$ cat src/rtl/spi_adc_array_rx.sv
// Shared-SCLK SPI receiver: one CS/SCLK pair drives NUM_CH ADCs and all MISO lines
// are captured on the same SCLK rising edge, then handed off over valid/ready.
module spi_adc_array_rx #(
  parameter int WIDTH      = 10,
  parameter int TOTAL_BITS = 14,
  parameter int LEAD_BITS  = 2,
  parameter int NUM_CH     = 4,
  parameter int CLK_DIV    = 4,
  parameter int CS_IDLE    = 2
) (
  input  logic                    clk,
  input  logic                    reset_b,
  input  logic                    SPI_en,
  input  logic                    continuous,
  input  logic                    start,
  input  logic [NUM_CH-1:0]       SPI_Data_in,
  output logic                    SPI_clk,
  output logic                    CS,
  output logic [NUM_CH*WIDTH-1:0] SPI_Data_out,
  output logic                    Data_Valid,
  input  logic                    Data_Ready,
  output logic                    Overrun,
  output logic                    Busy
);

  localparam int DIV_W    = (CLK_DIV > 1) ? $clog2(CLK_DIV) : 1;
  localparam int HALF_MAX = (2 * TOTAL_BITS > CS_IDLE) ? 2 * TOTAL_BITS : CS_IDLE;
  localparam int HALF_W   = $clog2(HALF_MAX + 1);

  localparam logic [DIV_W-1:0]  DIV_LAST   = DIV_W'(CLK_DIV - 1);
  localparam logic [HALF_W-1:0] SHIFT_LAST = HALF_W'(2 * TOTAL_BITS - 1);
  localparam logic [HALF_W-1:0] GAP_LAST   = HALF_W'(CS_IDLE - 1);
  localparam logic [HALF_W-1:0] KEEP_FIRST = HALF_W'(2 * LEAD_BITS);
  localparam logic [HALF_W-1:0] KEEP_END   = HALF_W'(2 * (LEAD_BITS + WIDTH));

  typedef enum logic [1:0] {IDLE, ASSERT, SHIFT, GAP} state_t;

  state_t                         stateQ;
  logic [DIV_W-1:0]               divQ, divD;
  logic [HALF_W-1:0]              halfQ;
  logic                           sclkQ, csQ, captureDoneQ;
  logic [NUM_CH-1:0][WIDTH-1:0]   shiftQ, dataQ;
  logic                           validQ, overrunQ;
  logic                           tick, keepBit;

  // Half-period timebase; halfQ is even whenever SCLK is about to rise, so 2k marks edge k.
  always_comb begin
    tick    = (stateQ != IDLE) && (divQ == DIV_LAST);
    divD    = divQ + 1'b1;
    if (stateQ == IDLE || tick) divD = '0;
    keepBit = (halfQ >= KEEP_FIRST) && (halfQ < KEEP_END);
  end

  always_ff @(posedge clk) begin
    if (reset_b) begin
      stateQ       <= IDLE;
      divQ         <= '0;
      halfQ        <= '0;
      sclkQ        <= 1'b1;
      csQ          <= 1'b1;
      captureDoneQ <= 1'b0;
      shiftQ       <= '0;
    end else begin
      divQ         <= divD;
      captureDoneQ <= 1'b0;
      case (stateQ)
        IDLE: begin
          halfQ <= '0;
          if (SPI_en && (continuous || start)) begin
            stateQ <= ASSERT;
            csQ    <= 1'b0;
          end
        end
        ASSERT: begin
          if (tick) begin
            stateQ <= SHIFT;
            sclkQ  <= 1'b0;
          end
        end
        SHIFT: begin
          if (tick) begin
            if (!sclkQ && keepBit) begin
              for (int ch = 0; ch < NUM_CH; ch++)
                shiftQ[ch] <= {shiftQ[ch][WIDTH-2:0], SPI_Data_in[ch]};
            end
            // The last half-period is high, so SCLK is left high on the way into GAP.
            if (halfQ == SHIFT_LAST) begin
              stateQ       <= GAP;
              csQ          <= 1'b1;
              halfQ        <= '0;
              captureDoneQ <= 1'b1;
            end else begin
              halfQ <= halfQ + 1'b1;
              sclkQ <= ~sclkQ;
            end
          end
        end
        GAP: begin
          if (tick) begin
            if (halfQ == GAP_LAST) begin
              halfQ <= '0;
              if (SPI_en && continuous) begin
                stateQ <= ASSERT;
                csQ    <= 1'b0;
              end else begin
                stateQ <= IDLE;
              end
            end else begin
              halfQ <= halfQ + 1'b1;
            end
          end
        end
        default: stateQ <= IDLE;
      endcase
    end
  end

  // A finished capture is only loaded if the output slot is free or being drained this cycle.
  always_ff @(posedge clk) begin
    if (reset_b) begin
      dataQ    <= '0;
      validQ   <= 1'b0;
      overrunQ <= 1'b0;
    end else if (captureDoneQ && (!validQ || Data_Ready)) begin
      dataQ  <= shiftQ;
      validQ <= 1'b1;
    end else begin
      if (captureDoneQ)          overrunQ <= 1'b1;
      if (validQ && Data_Ready)  validQ   <= 1'b0;
    end
  end

  assign SPI_clk      = sclkQ;
  assign CS           = csQ;
  assign SPI_Data_out = dataQ;
  assign Data_Valid   = validQ;
  assign Overrun      = overrunQ;
  assign Busy         = (stateQ != IDLE);

endmodule

$ cat config.mk
export PLATFORM = asap7
export DESIGN_NAME = spi_adc_array_rx
export DESIGN_NICKNAME = d
export VERILOG_FILES = /design/src/rtl/spi_adc_array_rx.sv
export SDC_FILE = /design/constraint.sdc
export NUM_CORES = 1
export LEC_CHECK = 0
export BUFFER_PORTS_ARGS = -buffer_cell BUFx2_ASAP7_75t_R
export CAP_MARGIN = 30
export CORE_MARGIN = 1
export CORE_UTILIZATION = 55
export CORNER = BC
export CTS_CLUSTER_SIZE = 24
export DETAILED_ROUTE_END_ITERATION = 12
export PLACE_DENSITY = 0.81
export REMOVE_ABC_BUFFERS = 1
export SYNTH_ARGS = -nofsm -noshare
export SYNTH_HDL_FRONTEND = slang
export SYNTH_SLANG_ARGS = --single-unit
$ cat constraint.sdc
# times in ps, capacitances in fF
create_clock -name clk -period 230 [get_ports clk]
set_input_delay 23 -clock clk [delete_from_list [all_inputs] [get_ports clk]]
set_output_delay 23 -clock clk [all_outputs]
set_load 1 [all_outputs]
==> results of run 1 <==
## layout make-up
class                      instances  area share (%)
sequential                        94           43.02
multi-input combinational        223           35.81
timing repair buffer              76           9.130
inverter                          86           5.904
tap                               74           3.387
clock buffer                      14           2.632
clock inverter                     1          0.1144
## power by group
part	internal, mW	switching, mW
clock network	0.173	0.201
registers	0.614	0.00236
logic	0.0154	0.0182
## what timing repair did
| item | CTS | global route |
|---|---|---|
| endpoints found under the hold margin | 8 | 4 |
| hold buffers | 7 | 4 |
| endpoints found under the setup margin | 0 | 0 |
## worst reg2reg max path: stages (launching register included)
cell and delay, ps:
DFFHQNx1 54, AND3x1 25, OR4x2 35, BUFx6f 26, NAND2x1 33, OA211x2 21
## per-stage QoR
step	utilization [%]	TNS [ps]	std cells	hold slack (ps)
floorplan	-	-6830	403	17.73
global route	62.82	0	568	0.8218
detailed placement	60.31	0	542	37.12
finish	62.82	0	568	3.912
global placement	60.31	0	542	36.23
CTS	62.54	0	564	1.527
## state kept, by name, summed over array words and instances (netlist names)
name          cells
captureDoneQ      1
SPI_Data_out     40
divQ              2
SPI_clk           1
shiftQ           40
Overrun           1
Data_Valid        1
halfQ             5
stateQ            2
CS                1
## cell families (layout without fill, tap and decap cells)
kind of cell | count (synthesis) | after routing | synth area share [%]
buffers and inverters | 121 | 177 | 12.74
XOR/XNOR | 2 | 2 | 0.5574
flip-flops | 94 | 94 | 47.63
AND/OR/NAND/NOR | 123 | 123 | 19.36
AO/OA/AOI/OAI | 98 | 98 | 19.71
## Yosys cell counts
master,n
AOI221x1,1
NOR2x1,8
AOI21x1,3
NAND2x1,48
OR4x1,3
OR2x2,2
DFFHQNx1,94
AO221x1,1
OA211x2,81
NOR3x1,1
OR5x1,1
NAND3x1,2
BUFx12f,4
OR3x1,41
AND2x2,3
OR3x2,1
AND3x1,9
BUFx3,5
BUFx2,23
AO21x1,4
AND4x1,3
OR2x4,1
OAI21x1,2
XOR2x2,2
OA21x2,6
BUFx4f,1
INVx1,86
BUFx6f,2
## per-layer routing
layer | vias up | share of wire (%) | wire length [µm] | global-route usage (%)
M1 | 1551 | - | - | -
M3 | 169 | 47 | 415 | 13.80
M5 | 0 | 3.6 | 32 | 3.179
M4 | 36 | 7.8 | 69 | 2.245
M2 | 2000 | 42 | 369 | 17.51
M7 | - | 0 | 0 | 0
M6 | 0 | 0 | 0 | 0
## path summary, 6_finish.rpt
| kind | start | to | slack [ps] | depth (start not counted) |
|---|---|---|---|---|
| setup / recovery | halfQ[3]$_SDFFE_PP0P_ | shiftQ[37]$_SDFFE_PP0P_ | 26 | 5 |
| hold / removal | Data_Ready | Overrun$_SDFFE_PP0P_ | 4 | 4 |
| setup reg to reg | halfQ[3]$_SDFFE_PP0P_ | shiftQ[37]$_SDFFE_PP0P_ | 26 | 5 |
| hold reg to reg | Overrun$_SDFFE_PP0P_ | Overrun$_SDFFE_PP0P_ | 37 | 1 |
==> flow_metrics.tcl, run 1 <==
set metrics [dict create \
    core_um2 101.4 \
    ys_seq_elements 94 \
    die_h_um 12.23 \
    final_common_cell "DFFHQNx1" \
    timing.final.max_slew_violations 0 \
    diodes 0 \
    drtIter0Drc 113 \
    yosys-top-cells-area "DFFHQNx1 (48%), OA211x2 (16%), NAND2x1 (7.3%)" \
    hold_class "in2reg" \
    end_kind "flop" \
    clk_latency_ps 48 \
    dr_total_vias 3756 \
    status "finished, final reports clean" \
    gp_congestion 0.5076 \
    stdcell_area_um2 63.71 \
    ys_seq_area_share_pct 47.63 \
    syn-instance-count 438 \
    grt_pass1_vias 3519 \
    place_hpwl_um 589.1 \
    p_total_mw 1.024 \
    clock_sinks 94 \
    rows 37 \
    remaining_drc_errors 0 \
    grt_pass1_wl_um 1486 \
    fin_ws_ps 26.16 \
    synth_top_area_cell "DFFHQNx1" \
    synth_area_um2 57.55 \
    clk_path_buf_depth 2 \
    grt_overflow 0 \
    startpoint_type "flop" \
    cts_resized 0 \
    clock_skew_ps 4.201 \
    max-vdd-ir-drop_mv 5.626 \
    worst_pin_slew_ps 78.71 \
    nets 500 \
    maxCapViolCount 0 \
    syn_to_final_growth_pct 10.72 \
    final_cell_mix "DFFHQNx1 (94), INVx1 (86), OA211x2 (81)" \
    hold_viol_final 0 \
    power.density_mw_per_mm2 16080 \
    fmax_mhz 4906 \
    cts_setup_buffers 0 \
    fillers 574 \
    crit_type "reg2reg" \
    slew_headroom_pct 75.40 \
    dr.pass1.iters 4 \
    crit_fanout 54 \
    yosysTopAreaCellShare_pct 47.63 \
    slowest_stage "DFFHQNx1" \
    ios 55 \
    die_x_um 12.23 \
    clk_transition_reported_paths_ps 31 \
    drive_gt1_share_pct 38.06 \
    antenna_left 0 \
    crit_family "simple AND/OR/NAND/NOR gates" \
    cp.required_ps 270 \
    finalCriticalPeriod_ps 203.8 \
    setup_viol 0 \
    period_share_pct 88.63 \
    critPathBufInv 1 \
    cp.arrival_ps 243 \
    cp_cell_sequence "AND3x1, OR4x2, BUFx6f, NAND2x1, OA211x2" \
    dp_slack_ps 35.90 \
    dieArea_um2 149.5 \
    routedWlPerCell_um 1.560 \
    multiInputGateArea_um2 22.82 \
    cts-root-buf "BUFx2" \
    syn_avg_cell_area_um2 0.1314 \
    grt_max_degree 55 \
    start_util_pct 56.74 \
    cts_tree "done" \
    max_stage_delay_ps 54 \
    p_leak_nw 42.42 \
    yosys_warnings 1 \
    placedInstanceArea_um2 61.16 \
    ys_types 28 \
    grt_usage_pct 7.457 \
    totalWireLength_um 886 \
    h-tree-depth 3 \
    viasPerCell 6.613 \
    grt_setup_unrepaired "false" \
    numCtsBuffers 9 \
    seqCellArea_um2 27.41 \
    io_buffers 54 \
]
Note: power is estimated with default switching activity, not from simulation.
==> inputs of run 2 (changes only) <==
Settings changed: RECOVER_POWER set to 100.
==> flow_metrics.tcl, run 2 (synthesis gave the netlist of run 1 again) <==
set metrics [dict create \
    final_common_cell "DFFHQNx1" \
    startpoint_type "flop" \
    cts_resized 0 \
    cts-root-buf "BUFx2" \
    crit_fanout 26 \
    antenna_left 0 \
    clk_latency_ps 49 \
    hold_viol_final 0 \
    slew_headroom_pct 67.08 \
    cp_cell_sequence "AND3x1, OR4x2, BUFx2, NAND2x1, OA211x2" \
    hold_buffers 7 \
    grt_pass1_vias 3519 \
    start_util_pct 56.74 \
    drive_gt1_share_pct 38.06 \
    io_buffers 54 \
    cp.required_ps 270 \
    status "finished, final reports clean" \
    die_h_um 12.23 \
    clock_skew_ps 4.342 \
    drtIter0Drc 111 \
    fillers 573 \
    grt_usage_pct 7.457 \
    die_x_um 12.23 \
    dr_total_vias 3801 \
    routedWlPerCell_um 1.567 \
    maxCapViolCount 0 \
    power.density_mw_per_mm2 16100 \
    grt_pass1_wl_um 1486 \
    worst_pin_slew_ps 105.3 \
    clk_transition_reported_paths_ps 31 \
    gp_congestion 0.5076 \
    placedInstanceArea_um2 61.16 \
    viasPerCell 6.692 \
    grt_overflow 0 \
    clk_path_buf_depth 2 \
    cts_setup_buffers 0 \
    fmax_mhz 4768 \
    cts_tree "done" \
    clock_sinks 94 \
    max-vdd-ir-drop_mv 5.625 \
    final_cell_mix "DFFHQNx1 (94), INVx1 (86), OA211x2 (81)" \
    end_kind "flop" \
    grt_max_degree 55 \
    crit_type "reg2reg" \
    timing.final.max_slew_violations 0 \
    slowest_stage "DFFHQNx1" \
    setup_viol 0 \
    remaining_drc_errors 0 \
    cp.arrival_ps 249 \
    syn_to_final_growth_pct 10.46 \
    rows 37 \
    numCtsBuffers 9 \
    critPathBufInv 1 \
    dieArea_um2 149.5 \
    place_hpwl_um 589.1 \
    crit_family "simple AND/OR/NAND/NOR gates" \
    nets 500 \
    dr.pass1.iters 4 \
    ios 55 \
    grt_setup_unrepaired "false" \
    totalWireLength_um 890 \
    stdcell_area_um2 63.57 \
    h-tree-depth 3 \
    p_leak_nw 42.07 \
    post-route-util_pct 62.68 \
    max_stage_delay_ps 54 \
    core_um2 101.4 \
    diodes 0 \
    hold_class "in2reg" \
    period_share_pct 91.18 \
    finalCriticalPeriod_ps 209.7 \
]
[run 2: cell count changes in the layout (fill, tap and decap cells not counted)]
cell / before / now
BUFx6f: 2 / 1
BUFx2: 74 / 80
BUFx3: 9 / 4
[run 2: cell type report]
| class | count | area, µm² | share of cell area [%] |
|---|---|---|---|
| Clock buffer | 14 | 1.677 | 2.638 |
| Clock inverter | 1 | 0.07290 | 0.1147 |
| Inverter | 86 | 3.762 | 5.917 |
| Multi-Input combinational cell | 223 | 22.82 | 35.89 |
| Sequential cell | 94 | 27.41 | 43.12 |
| Tap cell | 74 | 2.158 | 3.394 |
| Timing Repair Buffer | 76 | 5.672 | 8.922 |
[run 2: power breakdown]
| group | switching, mW | total, mW | leakage, nW | internal, mW |
|---|---|---|---|---|
| clock | 0.200 | 0.374 | 1.39 | 0.173 |
| combinational | 0.0184 | 0.0336 | 25.2 | 0.0152 |
| sequential | 0.00233 | 0.617 | 15.4 | 0.614 |
| total | 0.221 | 1.02 | 42.1 | 0.803 |
[run 2: routing by layer]
layer	routed length [µm]	GRT usage [%]
M7	0	0
M6	0	0
M3	416	13.80
M5	32	3.179
M2	372	17.51
M4	69	2.245
[run 2: worst reg2reg max path: cells and delay by family, from the launching register on]
family	cells	stage delay, ps
compound gates	1	21
buf+inv	1	40
simple gates	3	85
flops	1	54
[run 2: final timing paths]
kind / start / end / slack, ps / cells past startpoint
max reg2reg: halfQ[3]$_SDFFE_PP0P_ / shiftQ[29]$_SDFFE_PP0P_ / 20 / 5
max: halfQ[3]$_SDFFE_PP0P_ / shiftQ[29]$_SDFFE_PP0P_ / 20 / 5
min reg2reg: Overrun$_SDFFE_PP0P_ / Overrun$_SDFFE_PP0P_ / 37 / 1
min: Data_Ready / Overrun$_SDFFE_PP0P_ / 4 / 4
[run 2: per-stage QoR]
stage,power (mW),instances,worst slack (ps),TNS (ps),hold WS (ps)
CTS,1.027,564,34.40,0,1.527
global route,1.048,568,15.97,0,0.8218
finish,1.024,568,20.29,0,3.911
floorplan,0.6590,403,-116.6,-6830,17.73
global placement,0.6704,542,39.79,0,36.23
detailed placement,0.6707,542,35.90,0,37.12
